==> src/rtl/platformniostimer_mem_test_master.sv <==
// platformniostimer_mem_test_master: Avalon-MM fill/check initiator for the on-chip RAM.
// Define MEMTEST_LFSR_EN to use a Galois LFSR pattern instead of seed+i.
module platformniostimer_mem_test_master #(
    parameter int ADDR_W = 13,
    parameter int READ_LATENCY = 1
) (
    input  logic              clk,
    input  logic              reset,
    input  logic              start,
    input  logic              abort,
    input  logic [1:0]        cmd_mode,
    input  logic [ADDR_W-1:0] cmd_base,
    input  logic [ADDR_W:0]   cmd_len,
    input  logic [31:0]       cmd_seed,
    output logic              busy,
    output logic              done,
    output logic              err,
    output logic [15:0]       err_count,
    output logic [ADDR_W-1:0] first_err_addr,
    output logic [ADDR_W-1:0] avm_address,
    output logic [3:0]        avm_byteenable,
    output logic              avm_chipselect,
    output logic              avm_write,
    output logic [31:0]       avm_writedata,
    input  logic [31:0]       avm_readdata
);
    localparam int RL = READ_LATENCY;
    localparam logic [RL-1:0] DRAIN_MASK = {RL{1'b1}} >> 1;

    typedef enum logic [2:0] {IDLE, WRITE, READ, DRAIN, DONE} state_t;

    state_t            state, state_n;
    logic              chk_after, cs_q, go, last, xfer;
    logic [ADDR_W-1:0] base;
    logic [ADDR_W:0]   len, rem;
    logic [31:0]       seed, pat;
    logic [RL-1:0]     vld;
    logic [31:0]       pexp [RL];
    logic [ADDR_W-1:0] padr [RL];

    function automatic logic [31:0] pat_init(input logic [31:0] s);
`ifdef MEMTEST_LFSR_EN
        return s == 32'd0 ? 32'd1 : s;
`else
        return s;
`endif
    endfunction

    function automatic logic [31:0] pat_step(input logic [31:0] x);
`ifdef MEMTEST_LFSR_EN
        return {1'b0, x[31:1]} ^ (x[0] ? 32'h8020_0003 : 32'h0);
`else
        return x + 32'd1;
`endif
    endfunction

    assign go             = start && !abort;
    assign last           = rem == (ADDR_W+1)'(1);
    assign xfer           = state == WRITE || state == READ;
    assign busy           = state != IDLE;
    assign done           = state == DONE && !abort;
    assign avm_chipselect = cs_q && !abort;
    assign avm_byteenable = {4{avm_chipselect}};
    assign avm_writedata  = pat;

    always_ff @(posedge clk) begin
        if (reset) state <= IDLE;
        else       state <= state_n;
    end

    always_comb begin
        state_n = state;
        unique case (state)
            IDLE:    if (go) state_n = cmd_len == '0 ? DONE : (cmd_mode[0] ? READ : WRITE);
            WRITE:   if (last) state_n = chk_after ? READ : DONE;
            READ:    if (last) state_n = DRAIN;
            DRAIN:   if ((vld & DRAIN_MASK) == '0) state_n = DONE;
            DONE:    state_n = IDLE;
            default: state_n = IDLE;
        endcase
        if (abort && state != IDLE) state_n = IDLE;
    end

    always_ff @(posedge clk) begin
        if (reset) begin
            chk_after      <= 1'b0;
            cs_q           <= 1'b0;
            base           <= '0;
            len            <= '0;
            rem            <= '0;
            seed           <= '0;
            pat            <= '0;
            vld            <= '0;
            err            <= 1'b0;
            err_count      <= '0;
            first_err_addr <= '0;
            avm_address    <= '0;
            avm_write      <= 1'b0;
            for (int j = 0; j < RL; j++) begin
                pexp[j] <= '0;
                padr[j] <= '0;
            end
        end else begin
            if (vld[RL-1] && !abort && avm_readdata != pexp[RL-1]) begin
                err       <= 1'b1;
                err_count <= err_count + {15'd0, err_count != 16'hFFFF};
                if (!err) first_err_addr <= padr[RL-1];
            end
            // expected word and address ride alongside each read until its data returns
            vld[0]  <= state == READ;
            pexp[0] <= pat;
            padr[0] <= avm_address;
            for (int j = 1; j < RL; j++) begin
                vld[j]  <= vld[j-1];
                pexp[j] <= pexp[j-1];
                padr[j] <= padr[j-1];
            end
            if (state == IDLE && go) begin
                chk_after      <= cmd_mode == 2'd2;
                base           <= cmd_base;
                len            <= cmd_len;
                rem            <= cmd_len;
                seed           <= pat_init(cmd_seed);
                pat            <= pat_init(cmd_seed);
                avm_address    <= cmd_base;
                cs_q           <= cmd_len != '0;
                avm_write      <= !cmd_mode[0] && cmd_len != '0;
                err            <= 1'b0;
                err_count      <= '0;
                first_err_addr <= '0;
            end else if (xfer) begin
                if (!last) begin
                    avm_address <= avm_address + ADDR_W'(1);
                    rem         <= rem - (ADDR_W+1)'(1);
                    pat         <= pat_step(pat);
                end else if (state == WRITE && chk_after) begin
                    avm_address <= base;
                    rem         <= len;
                    pat         <= seed;
                    avm_write   <= 1'b0;
                end else begin
                    cs_q      <= 1'b0;
                    avm_write <= 1'b0;
                end
            end
            if (abort && state != IDLE) begin
                cs_q      <= 1'b0;
                avm_write <= 1'b0;
                vld       <= '0;
            end
        end
    end
endmodule

==> config.mk <==
export PLATFORM = asap7
export DESIGN_NAME = platformniostimer_mem_test_master
export DESIGN_NICKNAME = d
export VERILOG_FILES = /design/src/rtl/platformniostimer_mem_test_master.sv
export SDC_FILE = /design/constraint.sdc
export NUM_CORES = 1
export LEC_CHECK = 0
export ABC_CLOCK_PERIOD_IN_PS = 582
export BUFFER_PORTS_ARGS = -buffer_cell BUFx2_ASAP7_75t_R
export CORE_UTILIZATION = 50
export CORNER = BC
export CTS_BUF_LIST = BUFx4_ASAP7_75t_R BUFx8_ASAP7_75t_R BUFx16f_ASAP7_75t_R
export DETAILED_ROUTE_END_ITERATION = 12
export PLACE_DENSITY = 0.71
export SYNTH_ARGS = -nofsm -noshare
export SYNTH_HDL_FRONTEND = slang
export SYNTH_SLANG_ARGS = --single-unit
==> constraint.sdc <==
# times in ps, capacitances in fF
create_clock -name clk -period 582 [get_ports clk]
set_clock_uncertainty 20 [all_clocks]
set_input_delay 29.1 -clock clk [delete_from_list [all_inputs] [get_ports clk]]
set_output_delay 29.1 -clock clk [all_outputs]
set_load 5 [all_outputs]
==> asap7_excerpts/config.mk <==
# Excerpt of asap7/config.mk
# A value set with ?= is a default, which the design's own settings replace.
export DONT_USE_CELLS          = *x1p*_ASAP7* *xp*_ASAP7*
export DONT_USE_CELLS          += SDF* ICG*
export IO_PLACER_H             ?= M4
export IO_PLACER_V             ?= M5
export MIN_ROUTING_LAYER       ?= M2
export MIN_CLK_ROUTING_LAYER   ?= M4
export MAX_ROUTING_LAYER       ?= M7
==> asap7_excerpts/tech.lef <==
# Excerpt of asap7/lef/asap7_tech_1x_201209.lef
LAYER M2
  TYPE ROUTING ;
  DIRECTION HORIZONTAL ;
  WIDTH 0.018 ;
  PITCH 0.045 0.036 ;
END M2
LAYER M3
  TYPE ROUTING ;
  DIRECTION VERTICAL ;
  PITCH 0.036 ;
  WIDTH 0.018 ;
END M3
LAYER M4
  TYPE ROUTING ;
  DIRECTION HORIZONTAL ;
  PITCH 0.048 ;
  WIDTH 0.024 ;
END M4
LAYER M5
  TYPE ROUTING ;
  DIRECTION VERTICAL ;
  PITCH 0.048 ;
  WIDTH 0.024 ;
END M5
LAYER M6
  TYPE ROUTING ;
  DIRECTION HORIZONTAL ;
  PITCH 0.064 ;
  WIDTH 0.032 ;
END M6
LAYER M7
  TYPE ROUTING ;
  DIRECTION VERTICAL ;
  PITCH 0.064 ;
  WIDTH 0.032 ;
  TYPE ROUTING ;
  DIRECTION VERTICAL ;
END M7
# Excerpt of asap7/lef/asap7sc7p5t_28_R_1x_220121a.lef
SITE asap7sc7p5t
  CLASS CORE ;
  SIZE 0.054 BY 0.270 ;
END asap7sc7p5t
==> asap7_excerpts/setRC.tcl <==
# Excerpt of asap7/setRC.tcl
# Resistance in kohm and capacitance in fF, per um of wire. Final timing uses extracted values instead.
set_layer_rc -layer M2 -resistance 4.62311E-02 -capacitance 1.84542E-01
set_layer_rc -layer M3 -resistance 3.63251E-02 -capacitance 1.53955E-01
set_layer_rc -layer M4 -resistance 2.03083E-02 -capacitance 1.89434E-01
set_layer_rc -layer M5 -resistance 1.93005E-02 -capacitance 1.71593E-01
set_layer_rc -layer M6 -resistance 1.18619E-02 -capacitance 1.76146E-01
set_layer_rc -layer M7 -resistance 1.25311E-02 -capacitance 1.47030E-01
set_wire_rc -signal -resistance 3.23151E-02 -capacitance 1.73323E-01
set_wire_rc -clock -resistance 5.13971E-02 -capacitance 1.44549E-01
==> asap7_excerpts/cells.lib <==
/* An excerpt, not the whole library; the values are those that the flow read. Cells: for some kinds
   of gate, the type with the most total area after synthesis of the first run. It also covers part
   of the worst setup path after layout of the first run. Some of that path's arcs have their delay
   table, in full. All files have the units and conditions of the first. Everything else is left
   out. */
/* asap7/lib/NLDM/asap7sc7p5t_OA_RVT_FF_nldm_211120.lib.gz */
library (asap7sc7p5t_OA_RVT_FF_nldm_211120) {
  delay_model : table_lookup;
  capacitive_load_unit (1,ff);
  leakage_power_unit : "1pW";
  time_unit : "1ps";
  voltage_unit : "1V";
  input_threshold_pct_fall : 50;
  input_threshold_pct_rise : 50;
  nom_temperature : 0;
  nom_voltage : 0.77;
  output_threshold_pct_fall : 50;
  output_threshold_pct_rise : 50;
  slew_lower_threshold_pct_fall : 10;
  slew_lower_threshold_pct_rise : 10;
  slew_upper_threshold_pct_fall : 90;
  slew_upper_threshold_pct_rise : 90;
  operating_conditions (PVT_0P77V_0C) {
    process : 1;
    temperature : 0;
    voltage : 0.77;
  }
  cell (OA211x2_ASAP7_75t_R) {
    area : 0.11664;
    leakage_power () {
      value : 109.87;
    }
    pin (Y) {
      direction : output;
      function : "(A1 * B * C) + (A2 * B * C)";
    }
    pin (A1) {
      direction : input;
      capacitance : 0.541166;
      rise_capacitance : 0.536639;
      fall_capacitance : 0.541166;
    }
    pin (A2) {
      direction : input;
      capacitance : 0.570419;
      rise_capacitance : 0.570067;
      fall_capacitance : 0.570419;
    }
    pin (B) {
      direction : input;
      capacitance : 0.437017;
      rise_capacitance : 0.437017;
      fall_capacitance : 0.430291;
    }
    pin (C) {
      direction : input;
      capacitance : 0.447261;
      rise_capacitance : 0.447261;
      fall_capacitance : 0.439142;
    }
  }
}
/* asap7/lib/NLDM/asap7sc7p5t_SIMPLE_RVT_FF_nldm_211120.lib.gz */
library (asap7sc7p5t_SIMPLE_RVT_FF_nldm_250407) {
  lu_table_template (delay_template_7x7) {
    variable_1 : input_net_transition;
    variable_2 : total_output_net_capacitance;
  }
  cell (AND3x4_ASAP7_75t_R) {
    area : 0.20412;
    pin (Y) {
      direction : output;
      function : "(A * B * C)";
      timing () {
        related_pin : "A";
        timing_sense : positive_unate;
        timing_type : combinational;
        cell_rise (delay_template_7x7) {
          index_1 ("5, 10, 20, 40, 80, 160, 320");
          index_2 ("2.88, 5.76, 11.52, 23.04, 46.08, 92.16, 184.32");
          values ( \
            "18.9065, 21.8589, 26.7602, 35.2438, 51.022, 81.8469, 143.226", \
            "20.2761, 23.2272, 28.1232, 36.6286, 52.4009, 83.2264, 144.614", \
            "23.0439, 25.983, 30.875, 39.3872, 55.1489, 85.9878, 147.382", \
            "27.0469, 30.0486, 35.0354, 43.6257, 59.4496, 90.2927, 151.679", \
            "32.3535, 35.3465, 40.248, 48.8998, 64.9084, 95.8745, 157.243", \
            "38.8593, 41.9975, 46.9756, 55.6228, 71.5328, 102.585, 164.145", \
            "46.1442, 49.6408, 55.0123, 63.7423, 79.6417, 110.528, 172.115" \
          );
        }
      }
    }
    pin (A) {
      direction : input;
      capacitance : 1.08526;
      rise_capacitance : 1.08323;
      fall_capacitance : 1.08526;
    }
    pin (B) {
      direction : input;
      capacitance : 1.04071;
      rise_capacitance : 1.04071;
      fall_capacitance : 1.00843;
    }
    pin (C) {
      direction : input;
      capacitance : 1.07619;
      rise_capacitance : 1.07619;
      fall_capacitance : 1.0428;
    }
  }
  cell (NOR2x1_ASAP7_75t_R) {
    area : 0.08748;
    cell_leakage_power : 45.8729;
    leakage_power () {
      value : 45.8729;
    }
    pin (Y) {
      direction : output;
      function : "(!A * !B)";
    }
    pin (A) {
      direction : input;
      capacitance : 1.08944;
      rise_capacitance : 1.05275;
      fall_capacitance : 1.08944;
    }
    pin (B) {
      direction : input;
      capacitance : 1.10419;
      rise_capacitance : 1.10419;
      fall_capacitance : 1.10223;
    }
  }
}
/* asap7/lib/NLDM/asap7sc7p5t_SEQ_RVT_FF_nldm_220123.lib */
library (asap7sc7p5t_SEQ_RVT_FF_nldm_220123) {
  lu_table_template (delay_template_7x7) {
    variable_1 : input_net_transition;
    variable_2 : total_output_net_capacitance;
  }
  cell (DFFHQNx1_ASAP7_75t_R) {
    area : 0.2916;
    leakage_power () {
      value : 150.698;
    }
    pin (QN) {
      direction : output;
      function : "IQN";
      timing () {
        related_pin : "CLK";
        timing_sense : non_unate;
        timing_type : rising_edge;
        cell_rise (delay_template_7x7) {
          index_1 ("5, 10, 20, 40, 80, 160, 320");
          index_2 ("0.72, 1.44, 2.88, 5.76, 11.52, 23.04, 46.08");
          values ( \
            "33.7549, 37.0862, 42.5329, 51.6495, 67.6078, 98.0141, 158.312", \
            "35.3278, 38.6193, 44.0722, 53.2093, 69.1807, 99.5755, 159.863", \
            "37.8917, 41.225, 46.6707, 55.7888, 71.7458, 102.15, 162.447", \
            "41.5975, 44.9369, 50.3807, 59.4977, 75.4545, 105.863, 166.15", \
            "46.4214, 49.7606, 55.2055, 64.3239, 80.2705, 110.691, 170.977", \
            "52.6827, 56.0193, 61.4665, 70.5944, 86.5556, 116.977, 177.287", \
            "60.1412, 63.481, 68.9239, 78.0464, 94.0076, 124.42, 184.711" \
          );
        }
      }
    }
    pin (CLK) {
      direction : input;
      capacitance : 0.52201;
      rise_capacitance : 0.517449;
      fall_capacitance : 0.52201;
    }
    pin (D) {
      direction : input;
      capacitance : 0.62135;
      rise_capacitance : 0.62135;
      fall_capacitance : 0.619256;
    }
    ff (IQN,IQNN) {
      clocked_on : "CLK";
      next_state : "!D";
    }
  }
}
; Word level (Yosys, flattened, before mapping)
; Memories as Yosys holds them, arrays and structs flattened. A register that Yosys moved wholly into a read port is not among the register bits.
; Cells that the tools add are included.
[op_classes]
add_sub_neg = 4
eq_ne = 13
muxes = 33
n_bitwise = 1
reduce_logical = 27
[op_table]
columns = cell, count
row1 = $mux W32, 5
row2 = $mux W13, 5
row3 = $mux W14, 4
row4 = $add A32 B1 Y32 const B, 1
row5 = $ne A32 B32 Y1, 1
row6 = $reduce_or A32 Y1, 1
row7 = $add A16 B1 Y16, 1
row8 = $ne A16 B16 Y1 const B, 1
row9 = $mux W3, 5
row10 = $eq A14 B1 Y1 const B, 1
row11 = $logic_not A14 Y1, 1
row12 = $reduce_bool A14 Y1, 1
row13 = $sub A14 B1 Y14 const B, 1
row14 = $add A13 B1 Y13 const B, 1
row15 = $reduce_or A13 Y1, 1
row16 = $mux W1, 12
row17 = $pmux W3 S4, 1
row18 = $logic_and A1 B1 Y1, 9
row19 = $ne A2 B2 Y1 const B, 4
row20 = $eq A3 B2 Y1 const B, 2
row21 = $reduce_and A2 Y1, 3
row22 = $reduce_and A3 Y1, 2
row23 = $reduce_bool A2 Y1, 2
row24 = $reduce_or A2 Y1, 2
row25 = other kinds (10), 11
[word_totals]
reg_bits = 142
mem_bits_rw = 45
inputBits = 97
output_inout_bits = 83
word_cells = 93
mem_count = 2
[mem_list]
columns = memory, words, width, read_ports, rd_ports_with_merged_regs, wr, line
row1 = pexp, 1, 32, 1, 0, 1, 38  ; logic [31:0] pexp [RL];
row2 = padr, 1, 13, 1, 1, 1, 39  ; logic [ADDR_W-1:0] padr [RL];

; Depth between registers and ports, before layout
; Gate-level depths: netlist of the first run.
[depth]
ltp_word = 6
depth_mapped = 11
ltp_nobuf = 7

; Worst setup path before layout of the first run
; OpenSTA, ideal clock, no wires.
[synth_timing]
path_kind = register to register
start = reg rem[2]
end = reg pat[21], in the netlist avm_writedata[21]
setup_ps = 15.2
t_arrival_ps = 245.5
required_time_ps = 546.8
setup_slack_ps = 301.3
stages_incl_launch_ff = 9
path_buffers = 3
period_less_slack_ps = 280.7
path_cell_list = DFFHQNx1 -> AND4x1 -> AND5x2 -> AO21x1 -> BUFx2 -> AND2x2 -> BUFx2 -> BUFx3 -> OA211x2
[synth_via]
elab_chain_len = 4
elab_cells_between_ends = 6
classes_between = eq/ne: 2 / mux: 3 / reduce/logical: 1
[synth_lines]
columns = item, line
row1 = "start, declared", 35  ; logic [ADDR_W:0] len, rem;
row2 = "start signal, assigned", 122  ; rem <= cmd_len;
row3 = "start signal, assigned", 134  ; rem <= rem - (ADDR_W+1)'(1);
row4 = "start signal, assigned", 138  ; rem <= len;
row5 = $eq A14 B1 Y1 (*), 58  ; assign last = rem == (ADDR_W+1)'(1);
row6 = $mux W32, 132  ; if (!last) begin
row7 = $mux W32, 131  ; end else if (xfer) begin
row8 = $mux W32, 118  ; if (state == IDLE && go) begin
row9 = "end signal, assigned", 124  ; pat <= pat_init(cmd_seed);
row10 = "end signal, assigned", 135  ; pat <= pat_step(pat);
row11 = "end, declared", 36  ; logic [31:0] seed, pat;
; Mark *: on every way between the ends. The rest lies on a longest branch, timed or not. The select of a mux whose other input is x is not followed.
; A chain may end at the register's enable or synchronous reset.

; Worst setup path after layout of the first run
[layout_timing]
start = reg state[0]
end = reg pat[20], in the netlist avm_writedata[20]
[layout_via]
elab_chain_len = 4
elab_cells_between_ends = 10
classes_between = eq/ne: 3 / mux: 1 / reduce/logical: 6
[layout_lines]
columns = item, line
row1 = "start, declared", 32  ; state_t state, state_n;
row2 = "start signal, assigned", 68  ; else state <= state_n;
row3 = $eq A3 B1 Y1 (tied with other cells), "59, 136"
row4 = $logic_and A1 B1 Y1 (tied with other cells), 136  ; end else if (state == WRITE && chk_after) begin
row5 = $ne A3 B1 Y1 (no source line) or $reduce_bool A2 Y1 (tied branches), -
row6 = $reduce_and A2 Y1 (no source line), -
; Several ways; a longest one is shown, not always the timed one.

; Cells and area after synthesis of the first run, for the excerpt's cell types
[synth_cells_by_type]
columns = cell_type, count, total_area_um2
row1 = DFFHQNx1, 200, 58.320
row2 = OA211x2, 94, 10.964
row3 = NOR2x1, 90, 7.873
row4 = AND3x4, 1, 0.204
row5 = other types (38), 750, 70.946
row6 = all cells, 1135, 148.308

; Cell delays on the worst setup path of the routed design of the first run
; Loads are pin plus wire capacitance. Wire resistance can move a delay away from a plain table lookup.
[layout_launch]
path_kind = register to register
launch_clk_at_ps = 79.7
[layout_path_arcs]
columns = cell_type, arc, edges, input_wire_delay_ps, input_transition_ps, output_load_fF, arc_delay_ps, out_arrival_ps
row1 = DFFHQNx1, CLK -> QN, rise -> rise, 0.0, 13.1, 7.44, 58.4, 138.2
row2 = AND3x4, A -> Y, rise -> rise, 0.5, 53.1, 5.15, 30.9, 169.6
row3 = INVx3, A -> Y, rise -> fall, 0.5, 15.3, 3.21, 7.7, 177.8
row4 = OR3x4, C -> Y, fall -> fall, 0.2, 9.4, 57.78, 60.5, 238.6
row5 = BUFx6f, A -> Y, fall -> fall, 27.7, 125.4, 85.19, 39.1, 305.4
row6 = OA211x2, A2 -> Y, fall -> fall, 80.5, 254.9, 1.43, 63.5, 449.4
row7 = OR3x1, C -> Y, fall -> fall, 0.1, 16.3, 0.54, 21.1, 470.5
row8 = OA211x2, C -> Y, fall -> fall, 0.0, 10.4, 0.67, 27.2, 497.8
[layout_capture]
t_arrival_ps = 497.8
required_time_ps = 638.8
setup_slack_ps = 140.9

==> flow_summary.ini, run 1 <==
[synth]
synth_fp_nets = 1232
ys_warn_count = 1
synth_seq_area_share_pct = 39.3
synthDistinctLibCells = 42
synth_area_leader_cell = DFFHQNx1_ASAP7_75t_R
syn-instance-count = 1135
ys_dominant_reg_cell = DFFHQNx1_ASAP7_75t_R
netlist.area_leader.share_pct = 39.3
synthMostInstantiatedCell = DFFHQNx1_ASAP7_75t_R
synth.cell_area_sq_um = 148
syn-mean-instance-area_sq_um = 0.131
synthTopCellsByArea = DFFHQNx1_ASAP7_75t_R, OA211x2_ASAP7_75t_R, NOR2x1_ASAP7_75t_R, NAND2x1_ASAP7_75t_R, AO21x1_ASAP7_75t_R
number_of_synthesized_register_bits = 200
synthTopCellsByCount = DFFHQNx1_ASAP7_75t_R, INVx1_ASAP7_75t_R, OA211x2_ASAP7_75t_R, NOR2x1_ASAP7_75t_R, BUFx2_ASAP7_75t_R
synthArstFlopShare_pct = 0

[critical_path]
critical_path.startpoint_type = flop
critical_path.max_fanout = 92
r2r_slack_ps = 141
setup.worst_path.class = flop to flop
worstPathArrival_ps = 498
r2r_cells = 7
worstPathRequired_ps = 639
critPathCaptureType = flop

[layout]
drive_gt1_share_pct = 49.7
finish.net_count = 1645
area_growth_syn_to_layout_pct = 27.1
n_fill_cell = 1468
diodes = 0
post-route-cell-area_sq_um = 188

[clock_tree]
htree_num_levels = 4
cts_post_setup_buffers_inserted = 0
cts.repair.resized = 0
cts_root_buf = BUFx4_ASAP7_75t_R
tritoncts = done
tritoncts.num_buffers = 17
clk_pin_slew_ps = 16
clkLatencyLatePin_ps = 83
cts_max_path_buffers = 2
cts.sink_count = 200

[sta]
worst_pin_slew_ps = 263
totalNegativeSetupSlack_ps = 0
min_period_ps = 441
min_period_over_period_pct = 75.8
hold_viol = 0
fin_ws_ps = 141
grt_setup_unrepaired = no
f_max_mhz = 2270
timing.final.setup_violations = 0
rel_slew_slack_pct = 17.7
report.final.slew_viol_count = 0

[die]
dieArea_sq_um = 369
initial_utilization_pct = 50.8
core_sq_um = 292
core.rowCount = 63
chipHeight_um = 19.2
die-width_um = 19.2
ios = 180

[detailed_routing]
dr_total_vias = 12200
detail_route.first_pass.iterations = 4
ant_nets = 0
route.detailed.wl_per_inst_um = 2.13
drt_iter0_drc = 401
drt-vias-per-instance = 7.24
remaining_drc_errors = 0
drt_wl_total_mm = 3.59

[placed_design]
gp_congestion = 0.567
post_detail_place_hpwl_mm = 2.36
placement.setup.worst_slack_ps = 183
total_cell_area_at_the_placement_stage_sq_um = 158
port_buffer_count = 179

[pwr]
powerDensity_nw_per_um2 = 12300
ir_drop_v = 0.00483
total_leakage_power_nw = 119

[global_routing]
grt_overflow = 0
first_global_vias = 10900
largest_net_degree_at_the_start_of_global_routing = 93
track_usage_pct = 11.6
grt_first_pass_wirelength_mm = 5.49

[status]
outcome = finished, final reports clean

[min_path]
hold_path.class = input pin to flop
holdPathStages = 6

[flow_run]
max-cap-violations = 0
-- path summary, 6_finish.rpt --
check,startpoint,endpoint
hold / removal,cmd_base[7],base[7]
hold reg to reg,avm_writedata[22],pexp[0][22]
setup / recovery,state[0],avm_writedata[20]
setup reg to reg,state[0],avm_writedata[20]
-- layer usage --
| layer | up-vias | GRT usage [%] | wire length (um) |
|---|---|---|---|
| M1 | 4741 | - | - |
| M2 | 6468 | 27.6 | 1350 |
| M3 | 871 | 23.0 | 1730 |
| M4 | 130 | 3.00 | 395 |
| M5 | 0 | 2.78 | 112 |
| M6 | 0 | 0 | 0 |
| M7 | - | 0 | 0 |
-- kinds of logic (layout without fill, tap and decap cells) --
kind of cell | after synthesis | after routing | synth area share [%]
XOR/XNOR | 52 | 52 | 5.62
AND/OR/NAND/NOR | 384 | 384 | 24.1
buffers and inverters | 208 | 634 | 8.33
AO/OA/AOI/OAI | 291 | 291 | 22.6
flip-flops | 200 | 200 | 39.3
-- state kept, by name (all words and copies together), names as in the netlist, 3 cells and up --
register	cells
len	14
avm_writedata	32
avm_address	13
state	3
padr	13
base	13
seed	32
rem	14
err_count	16
pexp	32
first_err_addr	13
-- power breakdown --
part	internal (W)	switching [W]	total, W
logic	0.000482	0.000479	0.000962
clock network	0.000305	0.000244	0.000549
registers	0.000694	0.000106	0.000800
-- per-stage QoR --
stage | total power [W] | std cells | hold slack [ps] | util (%)
6_report | 0.00231 | 1687 | 2.52 | 64.5
5_1_grt | 0.00237 | 1687 | 0.540 | 64.5
4_1_cts | 0.00229 | 1657 | -15.8 | 63.8
3_5_place_dp | 0.00170 | 1348 | 19.3 | 54.2
3_3_place_gp | 0.00169 | 1348 | 19.5 | 54.2
2_1_floorplan | 0.00158 | 1135 | 5.68 | -
-- worst max-delay path, cell delays in order, from the launching register on --
cell,delay [ps]
DFFHQNx1_ASAP7_75t_R,58
AND3x4_ASAP7_75t_R,31
INVx3_ASAP7_75t_R,8
OR3x4_ASAP7_75t_R,61
BUFx6f_ASAP7_75t_R,39
OA211x2_ASAP7_75t_R,63
OR3x1_ASAP7_75t_R,21
OA211x2_ASAP7_75t_R,27
-- layout by cell type, fill, tap and decap left out, types with 10 or more instances in the layout --
cell type and n:
BUFx2_ASAP7_75t_R 485, DFFHQNx1_ASAP7_75t_R 200, INVx1_ASAP7_75t_R 108, OA211x2_ASAP7_75t_R 94, NOR2x1_ASAP7_75t_R 90, NAND2x1_ASAP7_75t_R 79, AO21x1_ASAP7_75t_R 70, OR3x1_ASAP7_75t_R 57
OA21x2_ASAP7_75t_R 38, XNOR2x2_ASAP7_75t_R 35, OR4x1_ASAP7_75t_R 32, AND2x2_ASAP7_75t_R 28, AND3x1_ASAP7_75t_R 27, OR2x2_ASAP7_75t_R 22, OAI21x1_ASAP7_75t_R 21, AOI21x1_ASAP7_75t_R 20
AND4x1_ASAP7_75t_R 19, XOR2x2_ASAP7_75t_R 17, BUFx16f_ASAP7_75t_R 17, AOI211x1_ASAP7_75t_R 14, AO32x1_ASAP7_75t_R 12, OR5x1_ASAP7_75t_R 10
-- cell type report --
type                            instances  area [sq um]  share of cell area (%)
Inverter                              110          4.86                    2.58
Clock buffer                           18          5.55                    2.95
Sequential cell                       200          58.3                    30.9
Timing Repair Buffer                  492          36.0                    19.1
Clock inverter                         14          2.36                    1.25
Tap cell                              126          3.67                    1.95
Multi-Input combinational cell        727          77.7                    41.2
-- repair_timing --
item | 4_1_cts | 5_1_grt
hold buffers | 277 | 30
endpoints found under the setup margin | 0 | 0
endpoints found under the hold margin | 166 | 18
No activity file was read; power rests on OpenSTA's default activity.
==> inputs of run 2 (changes only) <==
Settings changed: ABC_CLOCK_PERIOD_IN_PS 582 to 440.
Clock period 582 ps to 440 ps, I/O delays scaled along.
==> run 2 against run 1 <==
  * Fmax is 20% higher
  * Cell count rose by 2.1%
  * Via count grew 1.4%
  * Clock-buffer cell count up 7
  * Combinational power grew 34%
  * Critical endpoint is now avm_writedata[2]
  * Sequential share of layout area fell by 0.53 points
  * Critical path depth is 1 higher
  * Global-route usage rose by 0.052 points
  * Clock power increased by 42%
  * Non-clock buffer count increased by 35
  * Power is 35% higher
==> flow_summary.ini, run 2 (synthesis gave the netlist of run 1 again) <==
[layout]
post-route-cell-area_sq_um = 192
drive_gt1_share_pct = 50.8
area_growth_syn_to_layout_pct = 29.3
layoutNonFillerInstCount = 1722
finish.net_count = 1680
commonest_cells_after_routing_fill_and_taps_aside = BUFx2_ASAP7_75t_R, DFFHQNx1_ASAP7_75t_R, INVx1_ASAP7_75t_R, OA211x2_ASAP7_75t_R, NOR2x1_ASAP7_75t_R
diodes = 0
n_fill_cell = 1416
layout_commonest_cell = BUFx2_ASAP7_75t_R
layout.core_utilization_pct = 65.6

[die]
core.rowCount = 63
ios = 180
die-width_um = 19.2
dieArea_sq_um = 369
initial_utilization_pct = 50.8
chipHeight_um = 19.2
core_sq_um = 292

[placed_design]
post_detail_place_hpwl_mm = 2.36
gp_congestion = 0.556
total_cell_area_at_the_placement_stage_sq_um = 159
port_buffer_count = 179
post-place-cells = 1353

[global_routing]
track_usage_pct = 11.6
grt_first_pass_wirelength_mm = 5.52
first_global_vias = 11100
largest_net_degree_at_the_start_of_global_routing = 89
grt_overflow = 0

[clock_tree]
cts.sink_count = 200
tritoncts.num_buffers = 17
clk_pin_slew_ps = 17
cts_max_path_buffers = 2
cts_post_setup_buffers_inserted = 0
cts.repair.resized = 0
tritoncts = done
htree_num_levels = 4
cts_hold_repair.buffers = 279
clkLatencyLatePin_ps = 82
cts_root_buf = BUFx4_ASAP7_75t_R

[detailed_routing]
route.detailed.wl_per_inst_um = 2.13
drt_iter0_drc = 303
drt-vias-per-instance = 7.19
drt_wl_total_mm = 3.67
ant_nets = 0
dr_total_vias = 12400
remaining_drc_errors = 0
detail_route.first_pass.iterations = 5

[status]
outcome = finished, final reports clean

[min_path]
hold_path.class = input pin to flop

[pwr]
p_int_w = 0.00204
comb_power_share_pct = 41.3
switching_power_share_of_the_total_pct = 34.8
pwr-share-seq_pct = 33.9
ir_drop_v = 0.00671
clockPowerShare_pct = 24.8
switching_power_w = 0.00109
total_leakage_power_nw = 122
powerDensity_nw_per_um2 = 16300
finalPower_w = 0.00313

[sta]
grt_setup_unrepaired = no
worst_pin_slew_ps = 163
rel_slew_slack_pct = 49.2
timing.final.setup_violations = 0
totalNegativeSetupSlack_ps = 0
f_max_mhz = 2710
hold_viol = 0
report.final.slew_viol_count = 0
min_period_ps = 369
min_period_over_period_pct = 83.9

[critical_path]
critical_path.max_fanout = 86
critPathCaptureType = flop
critical_path.cell_chain = AND3x4, INVx3, OR3x4, BUFx6f, OA211x2, OR3x1, AOI21x1, BUFx2
crit_slowest_cell = OA211x2_ASAP7_75t_R
worstPathArrival_ps = 421
setup.worst_path.class = flop to flop
worstPathRequired_ps = 492
critical_path.startpoint_type = flop
crit_path_max_incr_delay_ps = 66

[flow_run]
max-cap-violations = 0
## run 2: changes by cell type in the layout (fill, tap and decap cells not counted)
cell	previous run	this run
BUFx2_ASAP7_75t_R	485	514
BUFx16f_ASAP7_75t_R	17	21
BUFx4_ASAP7_75t_R	1	4
BUFx6f_ASAP7_75t_R	1	4
INVx5_ASAP7_75t_R	4	1
BUFx3_ASAP7_75t_R	6	8
CKINVDCx6p67_ASAP7_75t_R	2	0
BUFx8_ASAP7_75t_R	0	1
CKINVDCx5p33_ASAP7_75t_R	1	2
CKINVDCx8_ASAP7_75t_R	1	0
INVx2_ASAP7_75t_R	2	1
INVx8_ASAP7_75t_R	2	1
## run 2: per-layer routing
| metal | track usage, % | wire length, um | part of all wire (%) |
|---|---|---|---|
| M7 | 0 | 0 | 0 |
| M2 | 27.7 | 1390 | 38 |
| M5 | 2.68 | 108 | 2.9 |
| M6 | 0 | 0 | 0 |
| M3 | 23.6 | 1810 | 49 |
| M4 | 2.58 | 372 | 10 |
## run 2: worst paths after layout
path                            to  cells after the start  slack, ps          start
hold reg to reg      err_count[15]                      1         20  err_count[15]
setup / recovery  avm_writedata[2]                      8         71       state[0]
hold / removal            seed[28]                      7          2   cmd_seed[28]
setup reg to reg  avm_writedata[2]                      8         71       state[0]
## run 2: final cells by class
| type | count | area (sq um) | share of cell area [%] |
|---|---|---|---|
| clock buffers | 25 | 7.00 | 3.65 |
| inverters | 110 | 4.86 | 2.53 |
| flip-flops and latches | 200 | 58.3 | 30.4 |
| well taps | 126 | 3.67 | 1.92 |
| repair buffers | 527 | 39.1 | 20.4 |
| clock inverters | 7 | 1.15 | 0.601 |
| multi-input cells | 727 | 77.7 | 40.5 |
## run 2: power groups by stage
stage               clock network, W  logic [W]  registers [W]
floorplan                          0    0.00105        0.00104
global placement                   0    0.00116        0.00108
detailed placement                 0    0.00117        0.00108
CTS                         0.000778    0.00127        0.00106
global route                0.000800    0.00133        0.00107
finish                      0.000778    0.00129        0.00106
## run 2: worst max-delay path: cells and delay by family (launching register included)
kind	cells	cell delay, ps
and+or+nand+nor	3	104
AOI/OAI and AO/OA	2	75
DFF	1	59
buffers and inverters	3	54
## run 2: per-stage QoR
| step | hold slack [ps] | setup WS [ps] |
|---|---|---|
| finish | 1.52 | 70.9 |
| global route | -0.223 | 81.6 |
| CTS | -29.4 | 95.5 |
| detailed placement | 19.3 | 95.0 |
| global placement | 19.4 | 97.7 |
| floorplan | -1.42 | 159 |
==> inputs of run 3 (changes only) <==
Settings changed: ABC_CLOCK_PERIOD_IN_PS 440 to 380.
Clock period 440 ps to 380 ps, I/O delays scaled along.
==> run 3 against run 2 <==
  * Sequential power grew 15%
  * Design area grew 2.1%
  * Cell count rose by 2.7%
  * Largest cell class unchanged
  * Critical path depth unchanged
==> flow_summary.ini, run 3 (synthesis gave the netlist of run 1 again) <==
[layout]
commonest_cells_after_routing_fill_and_taps_aside = BUFx2_ASAP7_75t_R, DFFHQNx1_ASAP7_75t_R, INVx1_ASAP7_75t_R, OA211x2_ASAP7_75t_R, NOR2x1_ASAP7_75t_R
drive_gt1_share_pct = 52.2
finish.net_count = 1726
layout_commonest_cell = BUFx2_ASAP7_75t_R
diodes = 0
area_growth_syn_to_layout_pct = 32.0
n_fill_cell = 1402

[global_routing]
grt_overflow = 0
first_global_vias = 11200
track_usage_pct = 11.8
grt_first_pass_wirelength_mm = 5.61
largest_net_degree_at_the_start_of_global_routing = 70

[clock_tree]
cts_max_path_buffers = 2
tritoncts.num_buffers = 17
htree_num_levels = 4
tritoncts = done
cts.repair.resized = 0
cts_root_buf = BUFx4_ASAP7_75t_R
cts_hold_repair.buffers = 280
clk_pin_slew_ps = 16
cts_post_setup_buffers_inserted = 0
cts.sink_count = 200
clkLatencyLatePin_ps = 83

[critical_path]
rr_endpoint = avm_writedata[20]
critical_path.startpoint = state[0]
worstPathRequired_ps = 435
rr_startpoint = state[0]
critical_path.max_fanout = 64
worstPathArrival_ps = 409
r2r_cells = 8
critical_path.startpoint_type = flop
r2r_slack_ps = 26
critPathCaptureType = flop
setup.worst_path.class = flop to flop

[sta]
hold_viol = 0
grt_setup_unrepaired = no
f_max_mhz = 2820
min_period_ps = 354
worst_pin_slew_ps = 226
report.final.slew_viol_count = 0
timing.final.setup_violations = 0
rel_slew_slack_pct = 29.5
fin_ws_ps = 25.9
totalNegativeSetupSlack_ps = 0
min_period_over_period_pct = 93.2

[placed_design]
gp_congestion = 0.557
post_detail_place_hpwl_mm = 2.45
port_buffer_count = 179
placement.setup.worst_slack_ps = 67.7

[die]
core_sq_um = 292
die-width_um = 19.2
chipHeight_um = 19.2
dieArea_sq_um = 369
core.rowCount = 63
ios = 180
initial_utilization_pct = 50.8

[detailed_routing]
drt_wl_total_mm = 3.80
ant_nets = 0
route.detailed.wl_per_inst_um = 2.15
drt-vias-per-instance = 7.17
detail_route.first_pass.iterations = 4
dr_total_vias = 12700
remaining_drc_errors = 0
drt_iter0_drc = 258

[pwr]
powerDensity_nw_per_um2 = 18700
ir_drop_v = 0.00710
total_leakage_power_nw = 125

[min_path]
holdPathStages = 9
worst_hold_path.endpoint = base[0]
hp-start = cmd_base[0]
hold_path.class = input pin to flop

[flow_run]
max-cap-violations = 0

[status]
outcome = finished, final reports clean
-- run 3: cell count changes in the layout (fill, tap and decap cells not counted), sizes merged --
cell	delta
CKINVDC	+4
INV	+2
BUF	+40
-- run 3: critical path, cell delays in order, from the launching register on --
cell and delay (ps):
DFFHQNx1_ASAP7_75t_R 59, AND3x4_ASAP7_75t_R 31, INVx3_ASAP7_75t_R 8, OR3x4_ASAP7_75t_R 47, BUFx6f_ASAP7_75t_R 29, OA211x2_ASAP7_75t_R 46
BUFx2_ASAP7_75t_R 16, OR3x1_ASAP7_75t_R 21, OA211x2_ASAP7_75t_R 28
-- run 3: metal layers --
| metal | wire (um) | vias up | global-route usage, % |
|---|---|---|---|
| M7 | 4 | - | 0 |
| M5 | 116 | 2 | 2.98 |
| M6 | 0 | 2 | 0 |
| M4 | 427 | 131 | 3.32 |
| M2 | 1380 | 6738 | 27.7 |
| M1 | - | 4903 | - |
| M3 | 1860 | 894 | 23.6 |
-- run 3: where the power goes --
group          internal (W)  switching (W)
clock              0.000498       0.000401
combinational      0.000779       0.000764
sequential          0.00106       0.000159
-- run 3: worst max-delay path by stage --
stage,endpoint,cells past startpoint
2_1_floorplan,avm_writedata[21],8
3_3_place_gp,avm_writedata[1],7
3_5_place_dp,avm_writedata[30],6
4_1_cts,avm_writedata[20],8
5_1_grt,avm_writedata[20],8
6_report,avm_writedata[20],8
-- run 3: area by class of cell --
class,instances,area (sq um),share of cell area [%]
clock buffer,19,5.88,3.00
clock inverter,13,3.06,1.56
inverter,110,4.86,2.48
multi-input combinational,727,77.7,39.7
sequential,200,58.3,29.8
tap,126,3.67,1.88
timing repair buffer,573,42.4,21.6
-- run 3: per-stage QoR --
| step | utilization [%] | hold WS (ps) | std cells | area, sq um | power, W |
|---|---|---|---|---|---|
| 3_5_place_dp | 54.7 | 17.4 | 1365 | 160 | 0.00262 |
| 6_report | 67.0 | 0.803 | 1768 | 196 | 0.00366 |
| 5_1_grt | 67.0 | 0.614 | 1768 | 196 | 0.00375 |
| 4_1_cts | 64.8 | -27.3 | 1677 | 189 | 0.00362 |
| 3_3_place_gp | 54.7 | 17.5 | 1365 | 160 | 0.00262 |
| 2_1_floorplan | - | -4.42 | 1135 | 148 | 0.00243 |
